## src/rtl/fft_in_buf32.sv

```systemverilog
// fft_in_buf32: serial-to-parallel frame buffer ahead of the 32-point radix-2
// DIF first stage. Collects 32 signed samples in natural order and presents
// them as one flat bus (sample k at [k*IN_W +: IN_W]).
// Build option: define FFT_IN_BUF_DBL_EN for two ping-pong banks, which
// sustains one sample per clock; otherwise a single bank is used.
module fft_in_buf32 #(
  parameter int IN_W = 8
) (
  input  logic                   clk,
  input  logic                   rst_n,
  input  logic                   in_valid,
  output logic                   in_ready,
  input  logic signed [IN_W-1:0] in_data,
  input  logic                   in_sof,
  output logic                   out_valid,
  input  logic                   out_ready,
  output logic [32*IN_W-1:0]     out_data,
  output logic                   sof_err
);

`ifdef FFT_IN_BUF_DBL_EN
  localparam int NB = 2;
`else
  localparam int NB = 1;
`endif

  typedef enum logic [1:0] {
    EMPTY   = 2'd0,
    FILLING = 2'd1,
    FULL    = 2'd2
  } bank_st_e;

  bank_st_e               state_q [NB];
  bank_st_e               state_d [NB];
  logic                   fill_ptr_q, fill_ptr_d;
  logic                   rd_ptr_q, rd_ptr_d;
  logic [4:0]             wr_idx_q, wr_idx_d;
  logic                   sof_err_q, sof_err_d;
  logic signed [IN_W-1:0] mem_q [NB][32];

  logic                   accept;
  logic                   xfer;
  logic                   restart;
  logic [4:0]             wr_addr;

  // Handshake flags derive only from bank state, never from in_valid/out_ready
  always_comb begin
    in_ready  = 1'b0;
    out_valid = 1'b0;
    for (int b = 0; b < NB; b++) begin
      if (b == int'(fill_ptr_q)) in_ready  = (state_q[b] != FULL);
      if (b == int'(rd_ptr_q))   out_valid = (state_q[b] == FULL);
    end
  end

  assign accept  = in_valid && in_ready;
  assign xfer    = out_valid && out_ready;
  // An early start-of-frame throws away the partial frame and restarts at slot 0
  assign restart = in_sof && (wr_idx_q != 5'd0);
  assign wr_addr = in_sof ? 5'd0 : wr_idx_q;

  // Next-state: bank lifecycle, pointer toggles, write index and error pulse
  always_comb begin
    state_d    = state_q;
    fill_ptr_d = fill_ptr_q;
    rd_ptr_d   = rd_ptr_q;
    wr_idx_d   = wr_idx_q;
    sof_err_d  = 1'b0;
    for (int b = 0; b < NB; b++) begin
      if (xfer && (b == int'(rd_ptr_q))) state_d[b] = EMPTY;
      if (accept && !restart && (b == int'(fill_ptr_q)))
        state_d[b] = (wr_idx_q == 5'd31) ? FULL : FILLING;
    end
    if (accept) begin
      if (restart) begin
        wr_idx_d  = 5'd1;
        sof_err_d = 1'b1;
      end else begin
        wr_idx_d  = wr_idx_q + 5'd1;
      end
    end
`ifdef FFT_IN_BUF_DBL_EN
    if (xfer) rd_ptr_d = ~rd_ptr_q;
    if (accept && !restart && (wr_idx_q == 5'd31)) fill_ptr_d = ~fill_ptr_q;
`endif
  end

  // Control registers
  always_ff @(posedge clk or negedge rst_n) begin
    if (!rst_n) begin
      for (int b = 0; b < NB; b++) state_q[b] <= EMPTY;
      fill_ptr_q <= 1'b0;
      rd_ptr_q   <= 1'b0;
      wr_idx_q   <= 5'd0;
      sof_err_q  <= 1'b0;
    end else begin
      state_q    <= state_d;
      fill_ptr_q <= fill_ptr_d;
      rd_ptr_q   <= rd_ptr_d;
      wr_idx_q   <= wr_idx_d;
      sof_err_q  <= sof_err_d;
    end
  end

  // Sample storage; a FULL bank never sees in_ready, so it is never overwritten
  always_ff @(posedge clk or negedge rst_n) begin
    if (!rst_n) begin
      for (int b = 0; b < NB; b++)
        for (int k = 0; k < 32; k++)
          mem_q[b][k] <= '0;
    end else if (accept) begin
      for (int b = 0; b < NB; b++)
        if (b == int'(fill_ptr_q)) mem_q[b][wr_addr] <= in_data;
    end
  end

  // Parallel frame straight from the read bank's registers
  always_comb begin
    out_data = '0;
    for (int b = 0; b < NB; b++)
      if (b == int'(rd_ptr_q))
        for (int k = 0; k < 32; k++)
          out_data[k*IN_W +: IN_W] = mem_q[b][k];
  end

  assign sof_err = sof_err_q;

endmodule
```

## config.mk

```make
export PLATFORM = asap7
export DESIGN_NAME = fft_in_buf32
export DESIGN_NICKNAME = d
export VERILOG_FILES = /design/src/rtl/fft_in_buf32.sv
export SDC_FILE = /design/constraint.sdc
export NUM_CORES = 1
export LEC_CHECK = 0
export ABC_AREA = 1
export BUFFER_PORTS_ARGS = -buffer_cell BUFx4_ASAP7_75t_R
export CELL_PAD_IN_SITES_DETAIL_PLACEMENT = 0
export CELL_PAD_IN_SITES_GLOBAL_PLACEMENT = 1
export CORE_ASPECT_RATIO = 1.5
export CORE_MARGIN = 1
export CORE_UTILIZATION = 30
export CORNER = TC
export CTS_BUF_LIST = BUFx4_ASAP7_75t_R BUFx8_ASAP7_75t_R
export DETAILED_ROUTE_END_ITERATION = 10
export GPL_TIMING_DRIVEN = 0
export PLACE_DENSITY = 0.65
export SYNTH_ARGS = -nofsm -noshare
export SYNTH_HDL_FRONTEND = slang
export SYNTH_SLANG_ARGS = --single-unit
```

## constraint.sdc

```tcl
# times in ps, capacitances in fF
create_clock -name clk -period 390 [get_ports clk]
set_input_delay 39 -clock clk [delete_from_list [all_inputs] [get_ports clk]]
set_output_delay 39 -clock clk [all_outputs]
set_load 1 [all_outputs]
```

# Yosys cells after proc, flatten, opt, wreduce, memory -nomap -nowiden

Index checks and enable logic that the tools add are counted.

Register bits: 264
Latch bits: 0
Memory bits (writable): 0
Memory bits (read-only): 0
Output and inout port bits: 259
Logic and storage cells: 60
Memories kept: 0

Add/subtract/negate cells: 1
Multiply operators: 0
Div/mod/pow operators: 0
$lt $le $gt $ge: 2
Equality and inequality tests: 3
Shift-type cells: 0
Muxes and demuxes: 10
Bitwise gates (word level): 1
Reduce and logical (&&, ||, !) cells: 8

Operators with widths:

| cell                | count |
|---|---|
| $bwmux 256          | 1 |
| $demux 8 s5         | 1 |
| $mux 5              | 2 |
| $mux 8              | 1 |
| $ge 6x6->1 const B  | 1 |
| $lt 6x1->1 const B  | 1 |
| $mux 2              | 3 |
| $not 5->6           | 1 |
| $add 5x1->5 const B | 1 |
| $eq 5x5->1 const B  | 1 |
| $logic_and 1x1->1   | 5 |
| $reduce_bool 5->1   | 1 |
| $eq 2x2->1 const B  | 1 |
| $mux 1              | 2 |
| $ne 2x2->1 const B  | 1 |
| $reduce_bool 2->1   | 1 |
| $logic_not 1->1     | 1 |

# Depth between registers and ports, before layout

Gate-level depths: netlist (run 1).

Depth in word-level cells: 7
Gate-level depth with buffers: 9

# Worst setup path after synthesis (run 1)

No wires, ideal clock.

Path type: flip-flop to flip-flop
From: reg wr_idx_q[0]
To: reg mem_q[6] (netlist bit)
Setup time: 28.3 ps
Arrival: 256.5 ps
Path slack: 105.2 ps
Stages on the path, launching flop included: 8
Path buffers: 1
Period minus slack after synthesis: 284.8 ps
Cells stage by stage: DFFASRHQNx1 -> NOR2x1 -> INVx1 -> NOR2x2 -> NAND2x2 -> BUFx3 -> NAND2x1 -> OAI21x1

Cells in the longest elaborated chain, start to end: 7
Elaborated cells between the ends (all ways): 8

Ends and longest elaborated chain:

| what                                                                  | line | RTL |
|---|---|---|
| start, declared                                                       | 37   | `logic [4:0] wr_idx_q, wr_idx_d;` |
| start signal, assigned                                                | 100  | `wr_idx_q <= wr_idx_d;` |
| $mux 5 (*)                                                            | 60   | `assign wr_addr = in_sof ? 5'd0 : wr_idx_q;` |
| $not 5->6 (implied by the code) (*)                                   | 113  | `if (b == int'(fill_ptr_q)) mem_q[b][wr_addr] <= in_data;` |
| $ge 6x6->1 (implied by the code) / $lt 6x1->1 (equally long branches) | 113  |  |
| $logic_and 1x1->1 (implied by the code)                               | 113  |  |
| $mux 8 (implied by the code)                                          | 113  |  |
| $demux 8 s5 (*)                                                       | 113  |  |
| $bwmux 256 (*)                                                        | 113  |  |
| end, declared                                                         | 39   | `logic signed [IN_W-1:0] mem_q [NB][32];` |

Mark *: on every way between the ends. The rest lies on a longest branch, timed or not.
A chain may end at the register's enable or synchronous reset.

# Worst setup path in the final report (run 1)

From: reg wr_idx_q[0]
To: reg mem_q[33] (netlist bit)

Same word-level chain as after synthesis.

==> results of run 1 <==
routing by layer:
metal	vias up	wire [um]	part of all wire
M1	5278	-	-
M2	8146	2220	0.38
M3	680	3030	0.51
M4	160	472	0.080
M5	0	162	0.028
M6	0	0	0
M7	-	0	0
synthesized netlist by cell type:
| library cell | instances | share of area |
|---|---|---|
| NOR2x2 | 3 | 0.0021 |
| OA21x2 | 1 | 0.00049 |
| DFFASRHQNx1 | 264 | 0.48 |
| TIEHIx1 | 1 | 0.00021 |
| NOR2x1 | 50 | 0.021 |
| XOR2x2 | 1 | 0.00077 |
| BUFx3 | 35 | 0.015 |
| AO21x1 | 78 | 0.033 |
| NAND3x1 | 145 | 0.11 |
| AOI21x1 | 52 | 0.029 |
| INVx3 | 2 | 0.00070 |
| AOI211x1 | 1 | 0.00084 |
| BUFx4 | 7 | 0.0034 |
| NOR3x1 | 1 | 0.00077 |
| OAI21x1 | 173 | 0.097 |
| INVx1 | 275 | 0.058 |
| BUFx6f | 12 | 0.0084 |
| AND3x1 | 47 | 0.020 |
| OR3x1 | 2 | 0.00084 |
| NAND2x2 | 4 | 0.0028 |
| AND2x2 | 8 | 0.0034 |
| BUFx2 | 60 | 0.021 |
| NAND2x1 | 195 | 0.082 |
| INVx2 | 5 | 0.0014 |
| BUFx4f | 5 | 0.0028 |
worst max-delay path, delay by kind of cell (launching register included):
family / cells / cell delay [ps]
DFF: 1 / 80
AOI/OAI and AO/OA: 2 / 29
and+or+nand+nor: 2 / 72
buffers and inverters: 3 / 105
power groups by stage:
stage	clock network, W	registers (W)	logic, W
after detailed placement	0	0.00106	0.00138
after global routing	0.000747	0.00106	0.00145
after floorplan	0	0.00105	0.000852
after CTS	0.000718	0.00105	0.00139
after global placement	0	0.00107	0.00137
final	0.000702	0.00105	0.00137
logic make-up after synthesis:
group / Yosys count
other cells: 1
simple gates: 455
buf+inv: 401
flops: 264
xor+xnor: 1
compound gates: 305
per-stage QoR:
stage / total power [W] / std cells / area, um^2
3_3_place_gp: 0.00243 / 2188 / 253
2_1_floorplan: 0.00190 / 1690 / 219
3_5_place_dp: 0.00245 / 2191 / 254
4_1_cts: 0.00316 / 2256 / 263
6_report: 0.00312 / 2256 / 263
5_1_grt: 0.00325 / 2256 / 263
sequential cells by signal, indices dropped and copies added, names as in the netlist:
name	cells
wr_idx_q	5
sof_err	1
mem_q	256
state_q	2
timing repair:
item	in CTS	in global routing
hold buffers	7	0
setup endpoints to repair	0	0
hold endpoints to repair	38	0
final timing paths:
kind,end,cells after the start,slack [ps],from
max in group asynchronous,mem_q[2],6,204,rst_n
hold reg to reg,mem_q[220],3,64,mem_q[220]
hold / removal,wr_idx_q[0],4,8,in_sof
setup reg to reg,mem_q[33],7,75,wr_idx_q[0]
setup / recovery,mem_q[33],7,75,wr_idx_q[0]
min in group asynchronous,mem_q[47],4,8,rst_n
final cells by class:
cell class	instances	share of cell area
Sequential cell	264	0.380
Multi-Input combinational cell	761	0.321
Inverter	282	0.0474
Timing Repair Buffer	272	0.109
Clock inverter	4	0.000998
Tap cell	236	0.0262
Clock buffer	54	0.0318
Buffer	119	0.0398
Tie cell	264	0.0439
==> impl_metrics.tcl, run 1 <==
set metrics [dict create \
    synth_area_per_cell_um2 0.145 \
    clock.fmax_ghz 3.17 \
    grt_pass1_vias 13200 \
    ctsResizeCount 0 \
    diodes 0 \
    vias_per_cell 6.32 \
    worstSetupStartpointType "register" \
    leakagePower_nw 211 \
    ys_ff_latch 264 \
    slowest_delay_ps 80 \
    internal_power_w 0.00197 \
    grt-ovfl-total 0 \
    synth_comb_area_leader "simple AND/OR/NAND/NOR gates" \
    cts-htree-levels 2 \
    setup_tns_ps 0 \
    final_net_count 2011 \
    synthSimpleGateAreaFrac 0.245 \
    yosys_warnings 1 \
    vias 14300 \
    worstSkewPairLatency_ps 82 \
    status "complete, no violations" \
    hold_path.class "primary input to register" \
    crit_path_top_delay_cell "DFFASRHQNx1" \
    drive_gt1_frac 0.234 \
    detailed_place_hpwl_um 4370 \
    final_util 0.385 \
    syn_area_um2 207 \
    clk_pin_slew_ps 16 \
    drc 0 \
    timing.hold.ws_ps 8.18 \
    rsz0062_at_grt "false" \
    p_per_area_mw_per_mm2 11800 \
    fin_skew_ps 5.21 \
    grt_use_m4 0.0298 \
    clock-sinks 264 \
    die_w_um 23.5 \
    ctsLongestPathBuffers 3 \
    grt_pass1_wl_um 8610 \
    rows 118 \
    irDropWorstVdd_v 0.00443 \
    wirelength_um 5890 \
    p_sw_w 0.00115 \
    antenna_left 0 \
    syn_to_final_growth_pct 26.8 \
    dr.pass1.iters 4 \
    wire_per_inst_um 2.61 \
    synthAdderAreaFrac 0 \
    critPathMaxFanout 10 \
    cts_setup_buffers 0 \
    pwr-share-seq 0.336 \
    regArea_um2 100 \
    syn_inst 1427 \
    port_buffers 262 \
    fp.dieH_um 34.2 \
    grt_max_degree 86 \
    arrival_ps 374 \
    ys_seq_area_frac 0.482 \
    gp_routability_congestion 0.568 \
    share_comb_of_total_power 0.438 \
    path_class "register to register" \
    endpoint_kind "register" \
    fin_crit_ps 315 \
    drt_iter0_drc 256 \
    fin_crit_sh 0.808 \
    grt_use_m3 0.186 \
    synth_cell_type_count 25 \
    die_area_um2 803 \
    fillers 3337 \
    clkPwrFrac 0.225 \
    synth_compound_area_frac 0.161 \
    mostFrequentLayoutCells "BUFx4 (283), INVx1 (275), DFFASRHQNx1 (264), TIEHIx1 (264), NAND2x1 (195)" \
    grt_usage 0.0873 \
    fin_ws_ps 75.0 \
    slew_violations 0 \
    busiest_layer "M2" \
    finalSetupViolCount 0 \
    core_um2 683 \
    maxCapViolCount 0 \
    worst_pin_slew_ps 243 \
    cts_tree "built" \
    p_sw_frac 0.368 \
    hold_violations 0 \
    final_common_cell "BUFx4" \
    ios 272 \
    root_buffer "BUFx8" \
    cts_made_buffers 34 \
    path_cells "NOR2x1, INVx1, NOR2x2, INVx2, BUFx2, OAI21x1, OAI21x1" \
    synth-xor-area-share 0.000773 \
    grt_use_m2 0.190 \
    slew_headroom 0.239 \
    multi_input_area_um2 84.4 \
    dpl_worst_slack_ps 75.5 \
    cp_data_required_time_ps 449 \
    initial_core_util 0.304 \
    path_common_cell "OAI21x1" \
]
(Power assumes the default switching activity.)
==> run 2: changes to the inputs <==
==> constraint.sdc (replaced) <==
# times in ps, capacitances in fF
create_clock -name clk -period 290 [get_ports clk]
set_input_delay 29 -clock clk [delete_from_list [all_inputs] [get_ports clk]]
set_output_delay 29 -clock clk [all_outputs]
set_load 1 [all_outputs]
==> run 2 against run 1 <==
Wire length grew 1.1%. Setup slack lost 66 ps. Clock power grew 35%. Maximum frequency grew 12%. Critical path type unchanged. Critical endpoint is now mem_q[188].
==> impl_metrics.tcl, run 2 (same netlist as run 1, synthesis figures left out) <==
set metrics [dict create \
    status "complete, no violations" \
    syn_to_final_growth_pct 29.0 \
    die_area_um2 803 \
    startpoint "wr_idx_q[4]" \
    worstSkewPairLatency_ps 82 \
    drt_iter0_drc 280 \
    grt_max_degree 86 \
    port_buffers 262 \
    ff2ff_path_depth 8 \
    clkPwrFrac 0.221 \
    irDropWorstVdd_v 0.00680 \
    endpoint "mem_q[188]" \
    slew_violations 0 \
    vias 14400 \
    hold_violations 0 \
    fin_crit_sh 0.969 \
    largest_register_ffs 256 \
    worstSetupStartpointType "register" \
    p_per_area_mw_per_mm2 16000 \
    slew_headroom 0.333 \
    busiest_layer "M2" \
    dr.pass1.iters 6 \
    grt-ovfl-total 0 \
    crit_path_top_delay_cell "DFFASRHQNx1" \
    critPathTopFamily "buffers and inverters" \
    diodes 0 \
    arrival_ps 343 \
    drive_gt1_frac 0.249 \
    wire_per_inst_um 2.61 \
    leakagePower_nw 219 \
    ctsLongestPathBuffers 3 \
    r2r-end "mem_q[188]" \
    critPathMaxFanout 10 \
    drc 0 \
    root_buffer "BUFx8" \
    crit_cells 8 \
    regMostFlops "mem_q" \
    detailed_place_hpwl_um 4370 \
    grt_pass1_vias 13300 \
    internal_power_w 0.00271 \
    dpl_worst_slack_ps -24.5 \
    clock.fmax_ghz 3.56 \
    critPathBufInv 4 \
    final_net_count 2038 \
    gp_routability_congestion 0.568 \
    path_class "register to register" \
    die_w_um 23.5 \
    share_comb_of_total_power 0.451 \
    p_sw_frac 0.367 \
    vias_per_cell 6.32 \
    fin_ws_ps 9.03 \
    r2r-start "wr_idx_q[4]" \
    fp.dieH_um 34.2 \
    grt_usage 0.0877 \
    path_common_cell "BUFx3" \
    grt_use_m3 0.187 \
    cts-htree-levels 2 \
    cp_data_required_time_ps 352 \
    cts_made_buffers 34 \
    grt_use_m2 0.192 \
    dpl_cell_area_um2 254 \
    maxCapViolCount 0 \
    final_util 0.392 \
    hold_path.class "primary input to register" \
    clock-sinks 264 \
    largest_registers "mem_q (256), wr_idx_q (5), state_q (2)" \
    mostFrequentLayoutCells "BUFx4 (283), INVx1 (271), DFFASRHQNx1 (264), TIEHIx1 (264), NAND2x1 (191)" \
    ios 272 \
    final_common_cell "BUFx4" \
    fin_skew_ps 5.25 \
    path_cells "BUFx3, INVx2, NOR2x1, AND3x1, BUFx2, BUFx3, NAND3x1, NAND2x1" \
    fin_crit_ps 281 \
    timing.hold.ws_ps 7.37 \
    core_um2 683 \
    p_sw_w 0.00157 \
    design_area_um2 268 \
    endpoint_kind "register" \
    grt_use_m4 0.0294 \
    antenna_left 0 \
    initial_core_util 0.304 \
    cts_tree "built" \
    rsz0062_at_grt "true" \
    slowest_delay_ps 54 \
    grt_pass1_wl_um 8650 \
    pwr-share-seq 0.328 \
    wirelength_um 5950 \
    finalSetupViolCount 0 \
    r2r_slack_ps 9 \
    clk_pin_slew_ps 15 \
    worst_pin_slew_ps 214 \
    rows 118 \
]
run 2: cell count changes in the layout (fill, tap and decap cells not counted), sizes merged:
| cell | before | now |
|---|---|---|
| BUF | 445 | 472 |
run 2: layout make-up:
class | instances | area [um^2]
multi-input cells | 761 | 84.7
inverters | 282 | 12.6
tie cells | 264 | 11.5
fillers | 3349 | 415
repair buffers | 299 | 31.6
plain buffers | 119 | 11.6
flip-flops and latches | 264 | 100
well taps | 236 | 6.88
clock inverters | 4 | 0.262
clock buffers | 54 | 8.35
run 2: how the worst min path moves through the flow:
stage / startpoint / to / slack (ps) / cells after the start
2_1_floorplan: rst_n / mem_q[0] / 8 / 0
4_1_cts: in_data[3] / mem_q[171] / 2 / 3
3_3_place_gp: out_ready / state_q[1] / 64 / 4
5_1_grt: in_data[3] / mem_q[163] / 2 / 3
3_5_place_dp: rst_n / mem_q[41] / 34 / 1
6_report: in_data[7] / mem_q[47] / 7 / 3
run 2: worst reg2reg max path, stage delays in order (launching register included):
cell and delay, ps:
DFFASRHQNx1 54, BUFx3 28, INVx2 18, NOR2x1 20
AND3x1 33, BUFx2 32, BUFx3 42, NAND3x1 20
NAND2x1 15
run 2: per-stage QoR:
step,setup TNS (ps),power [W],std cells
after floorplan,0,0.00256,1690
after global routing,-46.0,0.00446,2283
after detailed placement,-1544,0.00329,2191
after global placement,-3604,0.00327,2188
after CTS,-8.82,0.00427,2269
final,0,0.00428,2283
run 2: routing by layer:
metal,routed length (um),vias to the layer above,share of wire
M7,0,-,0
M5,161,0,0.027
M2,2240,8254,0.38
M4,471,154,0.079
M3,3080,685,0.52
M6,0,0,0
M1,-,5332,-
run 2: power groups by stage:
stage	Combinational [W]	Sequential, W	Clock (W)
floorplan	0.00115	0.00142	0
global placement	0.00184	0.00143	0
detailed placement	0.00186	0.00143	0
CTS	0.00190	0.00140	0.000966
global route	0.00204	0.00142	0.00100
finish	0.00193	0.00140	0.000946
run 2: repair_timing:
item                                   4_1_cts  5_1_grt
resized for setup                            5       44
setup buffers                                7       10
cloned                                       1        4
pin swaps                                    2       19
setup endpoints to repair                  176      167
hold buffers                                12        0
endpoints found under the hold margin       84        0
==> run 3: changes to the inputs <==
--- a/config.mk
+++ b/config.mk
@@ -13,7 +13,6 @@
 export CORE_MARGIN = 1
 export CORE_UTILIZATION = 30
 export CORNER = TC
-export CTS_BUF_LIST = BUFx4_ASAP7_75t_R BUFx8_ASAP7_75t_R
 export DETAILED_ROUTE_END_ITERATION = 10
 export GPL_TIMING_DRIVEN = 0
 export PLACE_DENSITY = 0.65
==> run 3 against run 2 <==
Critical path depth stayed put. Global-route usage shrank 0.089 points. Critical endpoint unchanged. Sequential share of layout area is 0.39 points higher. Sequential cell count unchanged. Register-to-register slack worse by 3 ps. Via count is 0.95% lower.
==> impl_metrics.tcl, run 3 (same netlist as run 1, synthesis figures left out) <==
set metrics [dict create \
    largest_registers "mem_q (256), wr_idx_q (5), state_q (2)" \
    drt_iter0_drc 212 \
    clkPwrFrac 0.201 \
    fp.dieH_um 34.2 \
    ios 272 \
    final_common_cell "INVx1" \
    gp_routability_congestion 0.568 \
    ctsLongestPathBuffers 3 \
    m4_length_um 475 \
    grt_max_degree 86 \
    pwr-share-seq 0.338 \
    hold_path.class "primary input to register" \
    slowest_delay_ps 55 \
    fillers 3357 \
    worstSetupStartpointType "register" \
    critPathMaxFanout 10 \
    p_sw_frac 0.379 \
    hold_violations 0 \
    status "complete, no violations" \
    drive_gt1_frac 0.237 \
    regMostFlops "mem_q" \
    path_common_cell "BUFx3" \
    m2_length_um 2220 \
    setup_tns_ps 0 \
    dr.pass1.iters 4 \
    cts_tree "built" \
    port_buffers 262 \
    clk_pin_slew_ps 18 \
    rows 118 \
    mostFrequentLayoutCells "INVx1 (272), BUFx4 (268), DFFASRHQNx1 (264), TIEHIx1 (264), NAND2x1 (191)" \
    rsz0062_at_grt "true" \
    slew_violations 0 \
    arrival_ps 350 \
    final_util 0.388 \
    p_sw_w 0.00157 \
    clock-sinks 264 \
    path_class "register to register" \
    syn_to_final_growth_pct 27.7 \
    clock.fmax_ghz 3.52 \
    internal_power_w 0.00258 \
    worst_pin_slew_ps 238 \
    grt-ovfl-total 0 \
    vias 14300 \
    share_comb_of_total_power 0.461 \
    fin_crit_sh 0.979 \
    largest_register_ffs 256 \
    finalSetupViolCount 0 \
    p_total_w 0.00415 \
    vias_per_cell 6.34 \
    leakagePower_nw 216 \
    final_net_count 2020 \
    grt_usage 0.0868 \
    p_per_area_mw_per_mm2 15700 \
    endpoint_kind "register" \
    cts_made_buffers 16 \
    antenna_left 0 \
    wirelength_um 5890 \
    fin_crit_ps 284 \
    grt_pass1_wl_um 8610 \
    fin_skew_ps 8.05 \
    path_cells "BUFx3, INVx2, NOR2x1, AND3x1, BUFx2, BUFx3, NAND3x1, NAND2x1" \
    die_area_um2 803 \
    cts-htree-levels 1 \
    core_um2 683 \
    root_buffer "BUFx8" \
    wl_m3_um 3070 \
    diodes 0 \
    maxCapViolCount 0 \
    slew_headroom 0.256 \
    grt_pass1_vias 13100 \
    irDropWorstVdd_v 0.00730 \
    worstSkewPairLatency_ps 87 \
    cp_data_required_time_ps 356 \
    detailed_place_hpwl_um 4370 \
    crit_path_top_delay_cell "DFFASRHQNx1" \
    drc 0 \
    die_w_um 23.5 \
    wire_per_inst_um 2.61 \
    initial_core_util 0.304 \
]
[run 3: repair_timing]
action | CTS | global route
endpoints found under the setup margin | 172 | 221
cloned | 2 | 0
setup buffers | 8 | 7
gates resized for setup | 10 | 30
pin swaps | 2 | 8
hold buffers | 15 | 3
endpoints found under the hold margin | 110 | 30
[run 3: area by class of cell]
cell class | count | area (um^2) | share of cell area
Clock inverter | 6 | 0.554 | 0.00209
Inverter | 282 | 12.5 | 0.0473
Timing Repair Buffer | 299 | 31.1 | 0.117
Clock buffer | 22 | 5.82 | 0.0220
Sequential cell | 264 | 100 | 0.378
Tap cell | 236 | 6.88 | 0.0260
Multi-Input combinational cell | 761 | 84.7 | 0.320
Buffer | 119 | 11.6 | 0.0440
Tie cell | 264 | 11.5 | 0.0436
[run 3: metrics by stage]
stage | hold slack (ps) | std cells | worst slack [ps] | instance area, um^2
detailed placement | 34.3 | 2191 | -24.5 | 254
finish | 4.67 | 2253 | 5.99 | 265
floorplan | 7.84 | 1690 | 5.19 | 219
CTS | 0.385 | 2244 | 0.614 | 263
global route | 1.66 | 2253 | -2.10 | 265
global placement | 64.1 | 2188 | -31.8 | 253
[run 3: per-layer routing]
layer  up-vias  share of wire  GRT usage
M7           -              0          0
M6           0              0          0
M5           0          0.021     0.0152
M4         129          0.081     0.0271
M3         670           0.52      0.188
M2        8205           0.38      0.191
M1        5284              -          -
[run 3: worst max-delay path: cells and delay by family (launching register included)]
kind                   cells  cell delay (ps)
AND/OR/NAND/NOR            4               84
buffers and inverters      4              118
flip-flops                 1               55
[run 3: worst paths after layout]
kind,startpoint,depth (start not counted),slack (ps),endpoint
worst max-delay path,wr_idx_q[4],8,6,mem_q[188]
worst min-delay path,in_data[5],3,5,mem_q[173]
worst max register to register,wr_idx_q[4],8,6,mem_q[188]
worst min register to register,mem_q[220],3,64,mem_q[220]
max in group asynchronous,rst_n,9,46,mem_q[9]
min in group asynchronous,rst_n,6,17,mem_q[41]
[run 3: power groups by stage]
stage	registers [W]	logic (W)	clock network, W
after floorplan	0.00142	0.00115	0
after global placement	0.00143	0.00184	0
after detailed placement	0.00143	0.00186	0
after CTS	0.00140	0.00190	0.000851
after global routing	0.00141	0.00202	0.000881
final	0.00140	0.00191	0.000835
